File: config.mk
export PLATFORM = asap7
export DESIGN_NAME = approx_rca_pipe_flat
export DESIGN_NICKNAME = d
export VERILOG_FILES = /design/src/rtl/approx_arith_pkg.sv /design/src/rtl/approx_rca_pipe_if.sv /design/src/rtl/rca_seg.sv /design/src/rtl/approx_rca_pipe.sv /design/src/flat_wrapper.sv
export SDC_FILE = /design/constraint.sdc
export NUM_CORES = 1
export LEC_CHECK = 0
export BUFFER_PORTS_ARGS = -buffer_cell BUFx2_ASAP7_75t_R
export CORE_UTILIZATION = 40
export CORNER = TC
export CTS_CLUSTER_SIZE = 28
export DETAILED_ROUTE_END_ITERATION = 16
export GPL_TIMING_DRIVEN = 0
export HOLD_SLACK_MARGIN = 5.0
export PLACE_DENSITY = 0.64
export SETUP_SLACK_MARGIN = 10.0
export SLEW_MARGIN = 20
export SYNTH_ARGS = -nofsm -noshare
export SYNTH_HDL_FRONTEND = slang
export SYNTH_SLANG_ARGS = --single-unit
File: constraint.sdc
# times in ps, capacitances in fF
create_clock -name clk -period 285 [get_ports clk]
set_input_delay 57 -clock clk [delete_from_list [all_inputs] [get_ports clk]]
set_output_delay 57 -clock clk [all_outputs]
set_load 1 [all_outputs]
File: src/rtl/approx_arith_pkg.sv
// approx_arith_pkg: shared mode constants and the LOA/exact reference adder.
// loa_ref returns {cout,sum} (w+1 bits, zero-extended to 65) for operands of
// width w; approx=MODE_LOA with k>0 ORs the k LSBs and feeds A[k-1]&B[k-1]
// into bit k, ignoring cin; otherwise it is the exact A+B+cin.
package approx_arith_pkg;
    localparam logic MODE_ACC = 1'b0;
    localparam logic MODE_LOA = 1'b1;

    function automatic logic [64:0] loa_ref(input logic [63:0] a, input logic [63:0] b,
                                           input logic cin, input logic approx,
                                           input int w, input int k);
        logic [64:0] r;
        if (approx != MODE_LOA || k == 0)
            r = {1'b0, a} + {1'b0, b} + {64'd0, cin};
        else
            r = ((({1'b0, a} >> k) + ({1'b0, b} >> k) + {64'd0, a[k-1] & b[k-1]}) << k)
              | ({1'b0, a | b} & ((65'd1 << k) - 65'd1));
        return r & ((65'd1 << (w + 1)) - 65'd1);
    endfunction
endpackage

File: src/rtl/approx_rca_pipe_if.sv
// approx_rca_pipe_if: operand/result handshake bus of approx_rca_pipe.
// in_*: operand beat (valid/ready, A, B, cin, mode); out_*: result beat
// (valid/ready, sum, cout, err); err_count/err_clr: error statistics.
// slave = adder side, master = producer/consumer side.
interface approx_rca_pipe_if #(
    parameter int WIDTH = 16,
    parameter int CNT_W = 16
);
    logic             in_valid;
    logic             in_ready;
    logic [WIDTH-1:0] in_a;
    logic [WIDTH-1:0] in_b;
    logic             in_cin;
    logic             in_approx;
    logic             out_valid;
    logic             out_ready;
    logic [WIDTH-1:0] out_sum;
    logic             out_cout;
    logic             out_err;
    logic [CNT_W-1:0] err_count;
    logic             err_clr;

    modport slave (
        input  in_valid, in_a, in_b, in_cin, in_approx, out_ready, err_clr,
        output in_ready, out_valid, out_sum, out_cout, out_err, err_count
    );
    modport master (
        output in_valid, in_a, in_b, in_cin, in_approx, out_ready, err_clr,
        input  in_ready, out_valid, out_sum, out_cout, out_err, err_count
    );
endinterface

File: src/rtl/rca_seg.sv
// rca_seg: W-bit combinational ripple-carry adder.
// a_i, b_i: operands; c_i: carry in; s_o: sum; c_o: carry out.
module rca_seg #(
    parameter int W = 4
) (
    input  logic [W-1:0] a_i,
    input  logic [W-1:0] b_i,
    input  logic         c_i,
    output logic [W-1:0] s_o,
    output logic         c_o
);
    logic [W:0] c;
    assign c[0] = c_i;
    for (genvar i = 0; i < W; i++) begin : g_bit
        assign s_o[i]   = a_i[i] ^ b_i[i] ^ c[i];
        assign c[i+1] = (a_i[i] & b_i[i]) | (c[i] & (a_i[i] ^ b_i[i]));
    end
    assign c_o = c[W];
endmodule

File: src/rtl/approx_rca_pipe.sv
// approx_rca_pipe: SEG-bit-per-stage pipelined RCA with runtime LOA mode.
// clk, rst_n (async active-low); bus (slave): operand beat in, result beat
// out with error flag, saturating error counter with synchronous clear.
// Each stage adds one segment of both the exact and the selected chain; the
// final stage registers the selected result and the mismatch flag.
module approx_rca_pipe
    import approx_arith_pkg::*;
#(
    parameter int WIDTH       = 16,
    parameter int SEG         = 4,
    parameter int APPROX_BITS = 4,
    parameter int CNT_W       = 16
) (
    input logic              clk,
    input logic              rst_n,
    approx_rca_pipe_if.slave bus
);
    localparam int STAGES = WIDTH / SEG;
    // LSBs replaced by OR, and the single bit (k-1) whose AND forms the LOA carry
    localparam logic [WIDTH-1:0] LO_MASK = {WIDTH{1'b1}} >> (WIDTH - APPROX_BITS);
    localparam logic [WIDTH-1:0] HB_MASK = LO_MASK ^ (LO_MASK >> 1);

    logic adv;
    assign adv          = !bus.out_valid || bus.out_ready;
    assign bus.in_ready = adv;

    // stage inputs: index 0 is the operand port, index s>0 is stage s-1's register
    logic             v_s  [STAGES];
    logic             m_s  [STAGES];
    logic             ce_s [STAGES];
    logic             cx_s [STAGES];
    logic [WIDTH-1:0] a_s  [STAGES];
    logic [WIDTH-1:0] b_s  [STAGES];
    logic [WIDTH-1:0] se_s [STAGES];
    logic [WIDTH-1:0] sx_s [STAGES];

    assign v_s[0]  = bus.in_valid;
    assign m_s[0]  = bus.in_approx;
    assign a_s[0]  = bus.in_a;
    assign b_s[0]  = bus.in_b;
    assign ce_s[0] = bus.in_cin;
    assign cx_s[0] = (bus.in_approx == MODE_LOA && APPROX_BITS > 0) ? 1'b0 : bus.in_cin;
    assign se_s[0] = '0;
    assign sx_s[0] = '0;

    for (genvar s = 0; s < STAGES; s++) begin : g_stage
        localparam int LO = s * SEG;
        localparam logic [SEG-1:0] LM = LO_MASK[LO +: SEG];
        localparam logic [SEG-1:0] HM = HB_MASK[LO +: SEG];
        logic [SEG-1:0] ae, be, ax, bx, sum_e, sum_x;
        logic co_e, co_x;
        logic [WIDTH-1:0] se_d, sx_d;

        assign ae = a_s[s][LO +: SEG];
        assign be = b_s[s][LO +: SEG];
        // LOA: zero the OR'd bits except bit k-1, where A&B on both operands
        // makes the adder emit exactly the LOA carry into bit k
        assign ax = (m_s[s] == MODE_LOA) ? (ae & ~LM) | (ae & be & HM) : ae;
        assign bx = (m_s[s] == MODE_LOA) ? (be & ~LM) | (ae & be & HM) : be;

        rca_seg #(.W(SEG)) u_exact (.a_i(ae), .b_i(be), .c_i(ce_s[s]), .s_o(sum_e), .c_o(co_e));
        rca_seg #(.W(SEG)) u_sel   (.a_i(ax), .b_i(bx), .c_i(cx_s[s]), .s_o(sum_x), .c_o(co_x));

        always_comb begin
            se_d = se_s[s];
            sx_d = sx_s[s];
            se_d[LO +: SEG] = sum_e;
            sx_d[LO +: SEG] = (m_s[s] == MODE_LOA) ? (sum_x & ~LM) | ((ae | be) & LM) : sum_x;
        end

        if (s < STAGES - 1) begin : g_mid
            logic             v_q, m_q, ce_q, cx_q;
            logic [WIDTH-1:0] a_q, b_q, se_q, sx_q;
            always_ff @(posedge clk or negedge rst_n) begin
                if (!rst_n) begin
                    v_q  <= 1'b0;
                    m_q  <= MODE_ACC;
                    ce_q <= 1'b0;
                    cx_q <= 1'b0;
                    a_q  <= '0;
                    b_q  <= '0;
                    se_q <= '0;
                    sx_q <= '0;
                end else if (adv) begin
                    v_q  <= v_s[s];
                    m_q  <= m_s[s];
                    ce_q <= co_e;
                    cx_q <= co_x;
                    a_q  <= a_s[s];
                    b_q  <= b_s[s];
                    se_q <= se_d;
                    sx_q <= sx_d;
                end
            end
            assign v_s[s+1]  = v_q;
            assign m_s[s+1]  = m_q;
            assign ce_s[s+1] = ce_q;
            assign cx_s[s+1] = cx_q;
            assign a_s[s+1]  = a_q;
            assign b_s[s+1]  = b_q;
            assign se_s[s+1] = se_q;
            assign sx_s[s+1] = sx_q;
        end else begin : g_out
            logic             out_valid_q, out_cout_q, out_err_q, out_cout_d, out_err_d;
            logic [WIDTH-1:0] out_sum_q, out_sum_d;
            assign out_sum_d  = (m_s[s] == MODE_LOA) ? sx_d : se_d;
            assign out_cout_d = (m_s[s] == MODE_LOA) ? co_x : co_e;
            assign out_err_d  = (m_s[s] == MODE_LOA) && ({co_x, sx_d} != {co_e, se_d});
            always_ff @(posedge clk or negedge rst_n) begin
                if (!rst_n) begin
                    out_valid_q <= 1'b0;
                    out_sum_q   <= '0;
                    out_cout_q  <= 1'b0;
                    out_err_q   <= 1'b0;
                end else if (adv) begin
                    out_valid_q <= v_s[s];
                    out_sum_q   <= out_sum_d;
                    out_cout_q  <= out_cout_d;
                    out_err_q   <= out_err_d;
                end
            end
            assign bus.out_valid = out_valid_q;
            assign bus.out_sum   = out_sum_q;
            assign bus.out_cout  = out_cout_q;
            assign bus.out_err   = out_err_q;

            if (APPROX_BITS > 0) begin : g_chk
                a_loa_ref : assert property (@(posedge clk) disable iff (!rst_n)
                    (v_s[s] && m_s[s] == MODE_LOA) |->
                    ({co_x, sx_d} == (WIDTH + 1)'(loa_ref(64'(a_s[s]), 64'(b_s[s]), 1'b0,
                                                         MODE_LOA, WIDTH, APPROX_BITS))));
            end
        end
    end

    logic [CNT_W-1:0] cnt_q, cnt_d;
    always_comb
        cnt_d = bus.err_clr ? '0
              : (bus.out_valid && bus.out_ready && bus.out_err && cnt_q != '1) ? cnt_q + CNT_W'(1)
              : cnt_q;
    always_ff @(posedge clk or negedge rst_n) begin
        if (!rst_n) cnt_q <= '0;
        else        cnt_q <= cnt_d;
    end
    assign bus.err_count = cnt_q;
endmodule

File: src/flat_wrapper.sv
// flat-port wrapper written by rule: the top's interface ports become plain ports
module approx_rca_pipe_flat import approx_arith_pkg::*;
#(
    parameter int WIDTH       = 16,
    parameter int SEG         = 4,
    parameter int APPROX_BITS = 4,
    parameter int CNT_W       = 16
)
  (clk, rst_n, bus_in_valid, bus_in_a, bus_in_b, bus_in_cin, bus_in_approx, bus_out_ready, bus_err_clr, bus_in_ready, bus_out_valid, bus_out_sum, bus_out_cout, bus_out_err, bus_err_count);
  approx_rca_pipe_if #(.WIDTH(WIDTH), .CNT_W(CNT_W)) bus_i ();
  input logic clk;
  input logic rst_n;
  input wire logic [$bits(bus_i.in_valid)-1:0] bus_in_valid;
  input wire logic [$bits(bus_i.in_a)-1:0] bus_in_a;
  input wire logic [$bits(bus_i.in_b)-1:0] bus_in_b;
  input wire logic [$bits(bus_i.in_cin)-1:0] bus_in_cin;
  input wire logic [$bits(bus_i.in_approx)-1:0] bus_in_approx;
  input wire logic [$bits(bus_i.out_ready)-1:0] bus_out_ready;
  input wire logic [$bits(bus_i.err_clr)-1:0] bus_err_clr;
  output wire logic [$bits(bus_i.in_ready)-1:0] bus_in_ready;
  output wire logic [$bits(bus_i.out_valid)-1:0] bus_out_valid;
  output wire logic [$bits(bus_i.out_sum)-1:0] bus_out_sum;
  output wire logic [$bits(bus_i.out_cout)-1:0] bus_out_cout;
  output wire logic [$bits(bus_i.out_err)-1:0] bus_out_err;
  output wire logic [$bits(bus_i.err_count)-1:0] bus_err_count;
  assign bus_i.in_valid = bus_in_valid;
  assign bus_i.in_a = bus_in_a;
  assign bus_i.in_b = bus_in_b;
  assign bus_i.in_cin = bus_in_cin;
  assign bus_i.in_approx = bus_in_approx;
  assign bus_i.out_ready = bus_out_ready;
  assign bus_i.err_clr = bus_err_clr;
  assign bus_in_ready = bus_i.in_ready;
  assign bus_out_valid = bus_i.out_valid;
  assign bus_out_sum = bus_i.out_sum;
  assign bus_out_cout = bus_i.out_cout;
  assign bus_out_err = bus_i.out_err;
  assign bus_err_count = bus_i.err_count;
  approx_rca_pipe #(.WIDTH(WIDTH), .SEG(SEG), .APPROX_BITS(APPROX_BITS), .CNT_W(CNT_W)) u_core (.clk(clk), .rst_n(rst_n), .bus(bus_i));
endmodule
=== Yosys cells after proc, flatten, opt, wreduce, memory -nomap -nowiden ===
Index checks and enable logic that the tools add are counted.

* Flip-flop bits (word level): 191
* Bits of input ports: 39
* Output and inout bits: 36
* Logic and storage cells: 185

* Add/sub/neg operators: 1
* Equal/unequal tests: 2
* Mux-type cells: 8
* Bitwise operators: 138
* Reductions and logical operators: 7

{| class="wikitable"
|+ Operators by type and width
! kind !! number
|-
| 1-bit AND || 52
|-
| 1-bit bitwise XOR || 52
|-
| 16-bit two-way mux || 3
|-
| 1-bit bitwise OR || 32
|-
| 17-bit != test || 1
|-
| 16-bit by 1-bit adder with 16-bit output (second input constant) || 1
|-
| 16-bit != test (second input constant) || 1
|-
| 4-bit two-way mux || 3
|-
| 4-bit AND || 1
|-
| 1-bit logical AND || 4
|-
| 4-bit bitwise OR || 1
|-
| 1-bit two-way mux || 2
|-
| 2-bit nonzero test || 1
|-
| 1-bit zero test || 1
|-
| 1-bit logical OR || 1
|}

=== Longest topological paths before layout ===
Gate-level depths: netlist (run 1).

* Depth in word-level cells: 11
* Gate-level depth with buffers: 10
* Depth with buffers taken out: 10

=== Modules after synthesis ===
From an unflattened synthesis (run 1), not the netlist that was laid out.

* Cells, all modules: 746
* Area total of the unflattened synthesis: 109.919 µm²

{| class="wikitable"
|+ By module, submodules not included
! module !! instances !! cells each !! area each (µm²) !! seq. area each (µm²)
|-
| approx_rca_pipe || 1 || 650 || 98.721 || 54.208
|-
| rca_seg || 8 || 12 || 1.400 || 0.000
|}

=== Worst setup path after synthesis (run 1) ===
No wires, ideal clock.

* Path kind: input to register
* From: in bus_in_b[0]
* To: reg u_core.g_stage[0].g_mid.se_q[3]
* Library setup time: 25.4 ps
* Arrival time: 287.8 ps
* Required time: 259.6 ps
* Setup slack: -28.2 ps
* Stages on the path: 6
* Path buffers: 0
* Cells stage by stage: INVx1 -> FAx1 -> FAx1 -> FAx1 -> FAx1 -> AOI21x1

* Longest elaborated chain between the ends: 8
* Elaborated cells on any way between the ends: 9
* Classes of those cells: 9 x bitwise

{| class="wikitable"
|+ Ends and longest elaborated chain
! what !! line !! text
|-
| from (decl) || flat_wrapper.sv:15 || <nowiki>input wire logic [$bits(bus_i.in_b)-1:0] bus_in_b;</nowiki>
|-
| 1-bit bitwise XOR || rca_seg.sv:16 || <nowiki>assign c[i+1] = (a_i[i] & b_i[i]) | (c[i] & (a_i[i] ^ b_i[i]));</nowiki>
|-
| 1-bit AND || rca_seg.sv:16 ||
|-
| 1-bit bitwise OR * || rca_seg.sv:16 ||
|-
| 1-bit AND * || rca_seg.sv:16 ||
|-
| 1-bit bitwise OR * || rca_seg.sv:16 ||
|-
| 1-bit AND * || rca_seg.sv:16 ||
|-
| 1-bit bitwise OR * || rca_seg.sv:16 ||
|-
| 1-bit bitwise XOR * || rca_seg.sv:15 || <nowiki>assign s_o[i] = a_i[i] ^ b_i[i] ^ c[i];</nowiki>
|-
| to (signal assigned) || approx_rca_pipe.sv:82 || <nowiki>se_q <= '0;</nowiki>
|-
| to (signal assigned) || approx_rca_pipe.sv:91 || <nowiki>se_q <= se_d;</nowiki>
|-
| to (decl) || approx_rca_pipe.sv:73 || <nowiki>logic [WIDTH-1:0] a_q, b_q, se_q, sx_q;</nowiki>
|}

Every way passes the cells marked *; elsewhere a longest branch is shown, timed or not.
A chain may end at the register's enable or synchronous reset.

=== Worst setup path after layout (run 1) ===
* From: reg u_core.g_stage[1].g_mid.a_q[8]
* To: reg u_core.g_stage[2].g_mid.se_q[11]

* Longest elaborated chain between the ends: 8
* Elaborated cells on any way between the ends: 9
* Classes of those cells: 9 x bitwise

{| class="wikitable"
|+ Ends and longest elaborated chain
! what !! line !! text
|-
| from (decl) || approx_rca_pipe.sv:73 ||
|-
| from (signal assigned) || approx_rca_pipe.sv:89 || <nowiki>a_q <= a_s[s];</nowiki>
|-
| 1-bit bitwise XOR || rca_seg.sv:16 ||
|-
| 1-bit AND || rca_seg.sv:16 ||
|-
| 1-bit bitwise OR * || rca_seg.sv:16 ||
|-
| 1-bit AND * || rca_seg.sv:16 ||
|-
| 1-bit bitwise OR * || rca_seg.sv:16 ||
|-
| 1-bit AND * || rca_seg.sv:16 ||
|-
| 1-bit bitwise OR * || rca_seg.sv:16 ||
|-
| 1-bit bitwise XOR * || rca_seg.sv:15 ||
|-
| to (signal assigned) || approx_rca_pipe.sv:82 ||
|-
| to (signal assigned) || approx_rca_pipe.sv:91 ||
|-
| to (decl) || approx_rca_pipe.sv:73 ||
|}

Marks and branches as above.

==> out/qor.yml, run 1 <==
yosysSeqAreaShare: 0.518
root_buffer: "BUFx4"
grt_use_total: 0.0775
numClockSinks: 143
io_pins: 75
port_buffers: 72
maxSlewHeadroom: 0.503
fin_crit_sh: 1.10
synth_seq_cells: 143
power_frac_comb: 0.440
drive_gt1_frac: 0.376
outcome: "complete, but fails checks"
arrival_ps: 378
p_int_mw: 1.85
netSwitchingFraction: 0.356
final_cells: 1112
rsz0062_at_grt: "true"
worst_pin_slew_ps: 159
grt_pass1_vias: 6337
worst-setup-path-type: "reg -> reg"
vias: 6827
end_kind: "flop"
fp.dieW_um: 18.2
power.total_mw: 2.88
vias_per_cell: 6.14
drt-total-wl_mm: 2.01
clk_latency_ps: 85
syn_area_per_cell_um2: 0.154
final_cell_mix: "143 x DFFASRHQNx1, 143 x TIEHIx1, 136 x BUFx2, 92 x INVx1, 62 x AND2x2"
crit_required_ps: 349
areaGrowthSynthToFinish_pct: 25.8
max_freq_mhz: 3180
syn_inst: 681
drv_cap: 0
synthDominantCellAreaShare: 0.518
dpl-instance-area_um2: 121
nFillCells: 1367
yosysWarningCount: 1
h-tree-depth: 4
ctsLongestPathBuffers: 2
wl_m2_um: 824
hold_violations: 0
reg2regPathDepth: 10
route.detailed.drc: 0
r2r-start: "u_core.g_stage[1].g_mid.a_q[8]"
clkTransAtPathRegs_ps: 17
leakagePower_nw: 88.6
place_congestion: 0.558
hp-class: "in -> reg"
powerDensity_mw_per_mm2: 21800
power.share.clock: 0.190
wl_per_cell_um: 1.81
grt_start_max_net_pins: 57
cp_max_fo: 3
irDropWorstVdd_mv: 6.30
dpl.cell_count: 1015
postRouteAntennaNets: 0
synth_cell_type_count: 35
synth_area_leader_cell: "DFFASRHQNx1"
violations: "negative setup slack"
period_needed_ps: 315
worstSetupStartpointType: "flop"
r2r-end: "u_core.g_stage[2].g_mid.se_q[11]"
drt_first_iter_violations: 144
dr.max_layer_used: "M5"
finClkSkew_ps: 6.12
crit_end: "u_core.g_stage[2].g_mid.se_q[11]"
p_switching_mw: 1.02
core.rowCount: 59
reg2reg_slack_ps: -30
wl_m3_um: 983
fin_ws_ps: -29.8
cts_tree: "done"
grt_overflow_total: 0
synthTopCellsByArea: "DFFASRHQNx1 52%, AND2x2 5.2%, AOI21x1 4.8%"
fp.dieArea_um2: 330
die_y_um: 18.2
setup_tns_ps: -148
hpwl_mm: 1.47
initial_utilization: 0.407
drt_pass1_iterations: 4
synth_area_um2: 105
holdPathStages: 3
core_um2: 257
dr_wl_m4_um: 151
nets: 1044
design_area_um2: 132
n_antenna_cell: 0
cts_buffers: 17
report.final.slew_viol_count: 0
setup_viol: 13
power_frac_seq: 0.370
crit_path_start: "u_core.g_stage[1].g_mid.a_q[8]"
grt_pass1_wl_mm: 3.24
## how the worst min path moves through the flow
stage / startpoint / endpoint / slack (ps)
after CTS: bus_in_a[6] / u_core.g_stage[0].g_mid.a_q[6] / 6
after floorplan: rst_n / u_core.bus.err_count[0] / 36
after detailed placement: u_core.g_stage[2].g_mid.v_q / u_core.bus.out_valid / 55
final: bus_in_b[6] / u_core.g_stage[0].g_mid.b_q[6] / 8
after global routing: bus_in_b[15] / u_core.g_stage[0].g_mid.b_q[15] / 5
after global placement: u_core.g_stage[2].g_mid.v_q / u_core.bus.out_valid / 56
## cells in the mapped netlist
master,number
MAJx2,5
AO32x1,2
FAx1,24
BUFx2,35
AOI211x1,1
NAND2x1,51
TIEHIx1,1
OR5x1,3
BUFx6f,1
OR2x2,1
AOI21x1,43
XNOR2x2,8
NOR3x1,5
OA21x2,42
AND5x1,2
XOR2x2,14
OA211x2,19
NOR2x1,31
INVx1,102
AO22x1,1
AND4x1,4
OAI21x1,1
OR3x1,8
INVx2,1
OR4x1,3
AND2x2,62
AND3x2,1
OR3x2,1
DFFASRHQNx1,143
NAND3x2,1
AND3x1,6
NAND3x1,1
AO221x1,2
AO21x1,55
XNOR2x1,1
## layout make-up
type	count	area [um2]	share of cell area
well taps	118	3.44	0.0261
flip-flops and latches	143	54.2	0.412
tie cells	143	6.25	0.0475
clock buffers	21	3.92	0.0298
clock inverters	11	0.991	0.00753
plain buffers	36	3.27	0.0248
repair buffers	139	11.5	0.0874
multi-input cells	398	43.3	0.329
inverters	103	4.80	0.0364
## worst max-delay path, cell delays in order (launching register included)
cell and delay [ps]:
DFFASRHQNx1 58, INVx2 17, FAx1 26, INVx1 17, FAx1 23, INVx1 18
FAx1 23, INVx1 20, FAx1 51, NAND2x1 18, OA21x2 23
## state kept, by name, summed over array words and instances, names as in the netlist
signal and cells:
u_core.g_stage.g_mid.b_q 24, u_core.bus.err_count 16, u_core.bus.out_cout 1, u_core.g_stage.g_mid.m_q 3
u_core.g_stage.g_mid.a_q 24, u_core.g_stage.g_mid.sx_q 24, u_core.g_stage.g_mid.cx_q 3, u_core.g_stage.g_mid.ce_q 3
u_core.g_stage.g_mid.v_q 3, u_core.bus.out_sum 16, u_core.bus.out_err 1, u_core.bus.out_valid 1
u_core.g_stage.g_mid.se_q 24
## per-stage QoR
| stage | hold WS (ps) | worst slack (ps) | util |
|---|---|---|---|
| 2_1_floorplan | 35.8 | -18.0 | - |
| 3_3_place_gp | 55.5 | -64.4 | 0.466 |
| 3_5_place_dp | 55.5 | -68.3 | 0.469 |
| 4_1_cts | 5.82 | -30.8 | 0.505 |
| 5_1_grt | 5.17 | -44.1 | 0.512 |
| 6_report | 8.25 | -29.8 | 0.512 |
## routing by layer
metal,vias to the layer above,GRT usage
M1,2572,-
M2,3884,0.190
M3,306,0.151
M4,65,0.0225
M5,0,0.0189
M6,0,0
M7,-,0
## what timing repair did
action                                 CTS  global route
endpoints found under the hold margin   64            11
pin swaps                               19            16
gates resized for setup                 21             7
setup endpoints to repair               91            90
hold buffers                            30            11
setup buffers                           16             8
## cell families (layout without fill, tap and decap cells)
family                   count (synthesis)  in the layout  synth area share
adder cells (fa/ha/maj)                 29             29            0.0531
AO/OA/AOI/OAI                          166            166             0.165
flip-flops                             143            143             0.518
AND/OR/NAND/NOR                        180            180             0.159
buffers and inverters                  139            310            0.0690
other                                    1            143          0.000418
XOR/XNOR                                23             23            0.0354
## power by group through the flow
stage	clock, mW	sequential, mW	combinational, mW
CTS	0.551	1.07	1.26
floorplan	0	1.06	1.03
global route	0.570	1.08	1.34
finish	0.547	1.06	1.27
global placement	0	1.08	1.20
detailed placement	0	1.08	1.21
Power figures use the tool's default switching activity.
==> run 2, diff against run 1 <==
--- a/config.mk
+++ b/config.mk
@@ -6,13 +6,13 @@
 export NUM_CORES = 1
 export LEC_CHECK = 0
 export BUFFER_PORTS_ARGS = -buffer_cell BUFx2_ASAP7_75t_R
-export CORE_UTILIZATION = 40
+export CORE_UTILIZATION = 25
 export CORNER = TC
 export CTS_CLUSTER_SIZE = 28
 export DETAILED_ROUTE_END_ITERATION = 16
 export GPL_TIMING_DRIVEN = 0
 export HOLD_SLACK_MARGIN = 5.0
-export PLACE_DENSITY = 0.64
+export PLACE_DENSITY = 0.46
 export SETUP_SLACK_MARGIN = 10.0
 export SLEW_MARGIN = 20
 export SYNTH_ARGS = -nofsm -noshare
==> run 2 against run 1 <==
  * The flow still finishes with violations (negative setup slack)
  * Sequential share of layout area fell by 1.1 points
  * Clock skew is 1.0 ps higher
  * Die area grew 53%
  * Cell count increased by 5.7%
  * Sequential cell count did not move
==> out/qor.yml, run 2 (synthesis gave the netlist of run 1 again) <==
outcome: "complete, but fails checks"
violations: "negative setup slack"
setup_tns_ps: -142  # +6.14 ps
grt_overflow_total: 0  # unchanged
cp_cell_sequence: "INVx2 > FAx1 > INVx1 > FAx1 > INVx1 > FAx1 > INVx1 > FAx1 > NAND2x1 > OA21x2"
design_area_um2: 135  # +2.8%
fin_crit_sh: 1.13  # +0.0264
cp_max_fo: 3  # unchanged
drive_gt1_frac: 0.401  # +0.0247
fp.dieArea_um2: 504  # +53%
drt_pass1_iterations: 3  # -1
worst-setup-path-type: "reg -> reg"
clkTransAtPathRegs_ps: 19  # +2 ps
leakagePower_nw: 91.7  # +3.5%
route.detailed.drc: 0  # unchanged
port_buffers: 72  # unchanged
arrival_ps: 388  # +10 ps
powerDensity_mw_per_mm2: 21500  # -1.4%
nets: 1075  # +3.0%
place_congestion: 0.535  # -4.2%
grt_pass1_wl_mm: 3.62  # +12%
n_antenna_cell: 0  # unchanged
root_buffer: "BUFx4"
numClockSinks: 143  # unchanged
vias_per_cell: 5.92  # -3.6%
end_kind: "flop"
drt-total-wl_mm: 2.33  # +16%
cp_common_cell: "FAx1"
dpl-instance-area_um2: 122  # +0.77%
worstSetupStartpointType: "flop"
crit_required_ps: 351  # +2 ps
ctsLongestPathBuffers: 2  # unchanged
final_cells: 1175  # +5.7%
report.final.slew_viol_count: 0  # unchanged
whs_ps: 13.6  # +5.36 ps
clk_latency_ps: 87  # +2 ps
rsz0062_at_grt: "true"
hold_violations: 0  # unchanged
finClkSkew_ps: 7.16  # +1.04 ps
cts_buffers: 17  # unchanged
crit_slowest_cell: "DFFASRHQNx1"
areaGrowthSynthToFinish_pct: 29.4
final_cell_mix: "152 x BUFx2, 143 x DFFASRHQNx1, 143 x TIEHIx1, 87 x INVx1, 62 x AND2x2"
die_y_um: 22.5  # +24%
period_needed_ps: 322  # +7.53 ps
grt_start_max_net_pins: 54  # -5.3%
setup_viol: 9  # -4
max_freq_mhz: 3100  # -2.3%
h-tree-depth: 4  # unchanged
core_um2: 413  # +61%
maxSlewHeadroom: 0.388  # -0.114
wl_per_cell_um: 1.98  # +9.6%
cts_tree: "done"
fp.dieW_um: 22.5  # +24%
hpwl_mm: 1.74  # +18%
utilization: 0.328  # -0.185
initial_utilization: 0.253  # -0.154
vias: 6953  # +1.8%
drv_cap: 0  # unchanged
postRouteAntennaNets: 0  # unchanged
fin_ws_ps: -37.3  # -7.53 ps
irDropWorstVdd_mv: 4.59  # -27%
worst_pin_slew_ps: 196  # +36.5 ps
dpl.cell_count: 1047  # +3.2%
grt_use_total: 0.0582  # -0.0193
drt_first_iter_violations: 130  # -9.7%
core.rowCount: 75  # +27%
io_pins: 75  # unchanged
grt_pass1_vias: 6388  # +0.80%
final_common_cell: "BUFx2"
max_stage_delay_ps: 60  # about the same
hp-class: "in -> reg"
[run 2: cell count changes in the layout (fill, tap and decap cells not counted), moves of 2 or more]
cell | previous run | this run
BUFx2 | 136 | 152
BUFx3 | 28 | 46
BUFx4f | 4 | 0
INVx1 | 92 | 87
INVx2 | 8 | 13
INVx4 | 5 | 3
INVx5 | 3 | 1
INVx6 | 1 | 4
[run 2: metrics by stage]
step	setup WS [ps]	power, mW
CTS	-42.5	2.93
global placement	-70.5	2.31
detailed placement	-72.8	2.32
finish	-37.3	2.92
floorplan	-18.0	2.09
global route	-53.0	3.04
[run 2: path summary, 6_finish.rpt]
check                                          startpoint                               end  slack [ps]  depth (start not counted)
min                                           bus_in_b[3]   u_core.g_stage[0].g_mid.se_q[3]          14                          3
max                        u_core.g_stage[1].g_mid.a_q[8]  u_core.g_stage[2].g_mid.sx_q[11]         -37                         10
max in group asynchronous                           rst_n   u_core.g_stage[0].g_mid.a_q[15]         172                          4
min in group asynchronous                           rst_n   u_core.g_stage[0].g_mid.a_q[10]          23                          4
min reg2reg                   u_core.g_stage[2].g_mid.v_q              u_core.bus.out_valid          51                          1
max reg2reg                u_core.g_stage[1].g_mid.a_q[8]  u_core.g_stage[2].g_mid.sx_q[11]         -37                         10
[run 2: timing repair]
| action | CTS | global route |
|---|---|---|
| gates resized for setup | 20 | 8 |
| pin swaps | 22 | 21 |
| setup buffers | 22 | 17 |
| hold buffers | 55 | 2 |
| endpoints found under the setup margin | 100 | 45 |
| endpoints found under the hold margin | 68 | 4 |
[run 2: routing by layer]
layer,vias to the layer above,track usage,routed length [um]
M6,0,0,0
M2,4052,0.144,1070
M1,2636,-,-
M4,40,0.0167,116
M5,0,0.0157,47
M3,225,0.109,1100
M7,-,0,0
[run 2: worst max-delay path, delay by kind of cell, from the launching register on]
| kind | cells | cell delay (ps) |
|---|---|---|
| buf+inv | 4 | 71 |
| flops | 1 | 60 |
| simple gates | 1 | 17 |
| compound gates | 1 | 24 |
| fa+ha+maj | 4 | 127 |
[run 2: layout make-up]
| cell class | count | area [um2] |
|---|---|---|
| Buffer | 36 | 3.12 |
| Clock buffer | 19 | 3.65 |
| Clock inverter | 13 | 1.71 |
| Fill cell | 2106 | 278 |
| Inverter | 103 | 4.87 |
| Multi-Input combinational cell | 398 | 43.3 |
| Sequential cell | 143 | 54.2 |
| Tap cell | 150 | 4.37 |
| Tie cell | 143 | 6.25 |
| Timing Repair Buffer | 170 | 13.9 |
[run 2: power by group]
group / switching [mW] / internal, mW
Combinational: 0.639 / 0.662
Sequential: 0.151 / 0.906
Clock: 0.270 / 0.290
Total: 1.06 / 1.86
==> run 3, diff against run 2 <==
==> constraint.sdc (replaced) <==
# times in ps, capacitances in fF
create_clock -name clk -period 285 [get_ports clk]
set_input_delay 0 -clock clk [delete_from_list [all_inputs] [get_ports clk]]
set_output_delay 0 -clock clk [all_outputs]
set_load 1 [all_outputs]
==> run 3 against run 2 <==
  * The flow still finishes with violations (negative setup slack)
  * Count of clock-buffer cells in the layout increased by 5
  * Sequential share of layout area shrank 1.8 points
  * Register-to-register slack worse by 3 ps
  * Power is 0.91% higher
  * Global-route usage is 0.12 points higher
  * Critical path depth unchanged
  * Clock power rose by 4.6%
  * Via count is 6.3% higher
  * Sequential cell count unchanged
  * Fmax decreased by 0.89%
  * Clock skew is 0.47 ps lower
  * Highest routed layer unchanged
==> out/qor.yml, run 3 (synthesis gave the netlist of run 1 again) <==
outcome: "complete, but fails checks"
violations: "negative setup slack"
initial_utilization: 0.253  # unchanged
drt_first_iter_violations: 144  # +11%
whs_ps: 4.74  # -8.87 ps
port_buffers: 72  # unchanged
grt_pass1_vias: 6826  # +6.9%
cp_max_fo: 3  # unchanged
path_buf_inv: 4  # unchanged
cp_num_cells: 10  # unchanged
grt_use_total: 0.0593  # +0.00119
report.final.slew_viol_count: 0  # unchanged
r2r-end: "u_core.g_stage[2].g_mid.se_q[11]"
drive_gt1_frac: 0.444  # +0.0434
clkTransAtPathRegs_ps: 15  # -4 ps
irDropWorstVdd_mv: 4.42  # -3.6%
core.rowCount: 75  # unchanged
crit_end: "u_core.g_stage[2].g_mid.se_q[11]"
n_antenna_cell: 0  # unchanged
route.detailed.drc: 0  # unchanged
clk_latency_ps: 88  # about the same
arrival_ps: 391  # +3 ps
critPathTopFamily: "adder cells"
maxSlewHeadroom: 0.388  # about the same
wl_per_cell_um: 1.86  # -6.0%
design_area_um2: 142  # +4.8%
setup_viol: 9  # unchanged
leakagePower_nw: 97.2  # +6.0%
h-tree-depth: 4  # unchanged
setup_tns_ps: -157  # -14.9 ps
crit_required_ps: 351  # about the same
crit_slowest_cell: "FAx1"
core_um2: 413  # unchanged
cts_buffers: 17  # unchanged
fin_ws_ps: -40.2  # -2.88 ps
rsz0062_at_grt: "true"
max_stage_delay_ps: 60  # about the same
nets: 1174  # +9.2%
grt_pass1_wl_mm: 3.70  # +2.2%
numClockSinks: 143  # unchanged
die_y_um: 22.5  # unchanged
r2r-start: "u_core.g_stage[1].g_mid.b_q[8]"
reg2reg_slack_ps: -40  # -3 ps
hold_violations: 0  # unchanged
reg2regPathDepth: 10  # unchanged
powerDensity_mw_per_mm2: 20700  # -3.7%
final_cell_mix: "265 x BUFx2, 143 x DFFASRHQNx1, 143 x TIEHIx1, 96 x INVx1, 62 x AND2x2"
cp_common_cell: "FAx1"
ctsLongestPathBuffers: 2  # unchanged
root_buffer: "BUFx4"
dp_worst_setup_slack_ps: -37.6  # +35.3 ps
hp-class: "in -> async"
hpwl_mm: 1.73  # -0.64%
grt_overflow_total: 0  # unchanged
worst_pin_slew_ps: 196  # +0.0916 ps
final_common_cell: "BUFx2"
power.total_mw: 2.94  # +0.91%
utilization: 0.343  # +0.0157
dpl-instance-area_um2: 122  # -0.14%
cts_tree: "done"
io_pins: 75  # unchanged
postRouteAntennaNets: 0  # unchanged
drv_cap: 0  # unchanged
worst-setup-path-type: "reg -> reg"
fp.dieW_um: 22.5  # unchanged
vias_per_cell: 5.81  # -1.9%
fin_crit_sh: 1.14  # +0.0101
grt_start_max_net_pins: 58  # +7.4%
worstSetupStartpointType: "flop"
cp_cell_sequence: "INVx2 > FAx1 > INVx1 > FAx1 > INVx1 > FAx1 > INVx1 > FAx1 > NAND2x1 > OA21x2"
dpl.cell_count: 1047  # unchanged
drt_pass1_iterations: 3  # unchanged
fp.dieArea_um2: 504  # unchanged
areaGrowthSynthToFinish_pct: 35.5
place_congestion: 0.536  # +0.19%
final_cells: 1273  # +8.3%
period_needed_ps: 325  # +2.88 ps
vias: 7391  # +6.3%
drt-total-wl_mm: 2.37  # +1.8%
finClkSkew_ps: 6.69  # -0.468 ps
crit_path_start: "u_core.g_stage[1].g_mid.b_q[8]"
max_freq_mhz: 3080  # -0.89%
end_kind: "flop"
==> run 3: power by group <==
part | total, mW | internal (mW) | switching (mW) | leakage [nW]
clock network | 0.586 | 0.346 | 0.240 | 7.55
registers | 1.06 | 0.907 | 0.152 | 25.4
logic | 1.30 | 0.664 | 0.635 | 64.2
==> run 3: per-layer routing <==
| layer | vias up | routed length, um | track usage |
|---|---|---|---|
| M4 | 44 | 117 | 0.0161 |
| M3 | 253 | 1130 | 0.115 |
| M6 | 0 | 0 | 0 |
| M5 | 0 | 53 | 0.0171 |
| M2 | 4263 | 1070 | 0.143 |
| M1 | 2831 | - | - |
| M7 | - | 0 | 0 |
==> run 3: worst min-delay path by stage <==
stage / start / endpoint / cells after the start
after floorplan: rst_n / u_core.bus.err_count[0] / 0
after global placement: bus_in_a[6] / u_core.g_stage[0].g_mid.a_q[6] / 2
after detailed placement: rst_n / u_core.bus.out_sum[9] / 1
after CTS: bus_in_a[2] / u_core.g_stage[0].g_mid.se_q[2] / 6
after global routing: rst_n / u_core.bus.out_sum[9] / 5
final: rst_n / u_core.bus.out_sum[9] / 5
==> run 3: final cells by class <==
cell class	instances	area (um2)
Sequential cell	143	54.2
Timing Repair Buffer	269	20.8
Multi-Input combinational cell	398	43.3
Tie cell	143	6.25
Fill cell	2116	271
Inverter	103	4.61
Buffer	36	3.02
Clock buffer	24	4.68
Tap cell	150	4.37
Clock inverter	7	0.569
==> run 3: tightest hold or removal path, cell delays in order <==
cell and delay, ps:
BUFx2 13, BUFx2 16, BUFx2 16, BUFx5 19, BUFx2 66
==> run 3: timing repair <==
action | in CTS | in global routing
hold buffers | 171 | 0
cloned | 0 | 0
setup endpoints to repair | 99 | 80
gates resized for setup | 12 | 9
pin swaps | 15 | 21
setup buffers | 13 | 11
endpoints found under the hold margin | 214 | 0
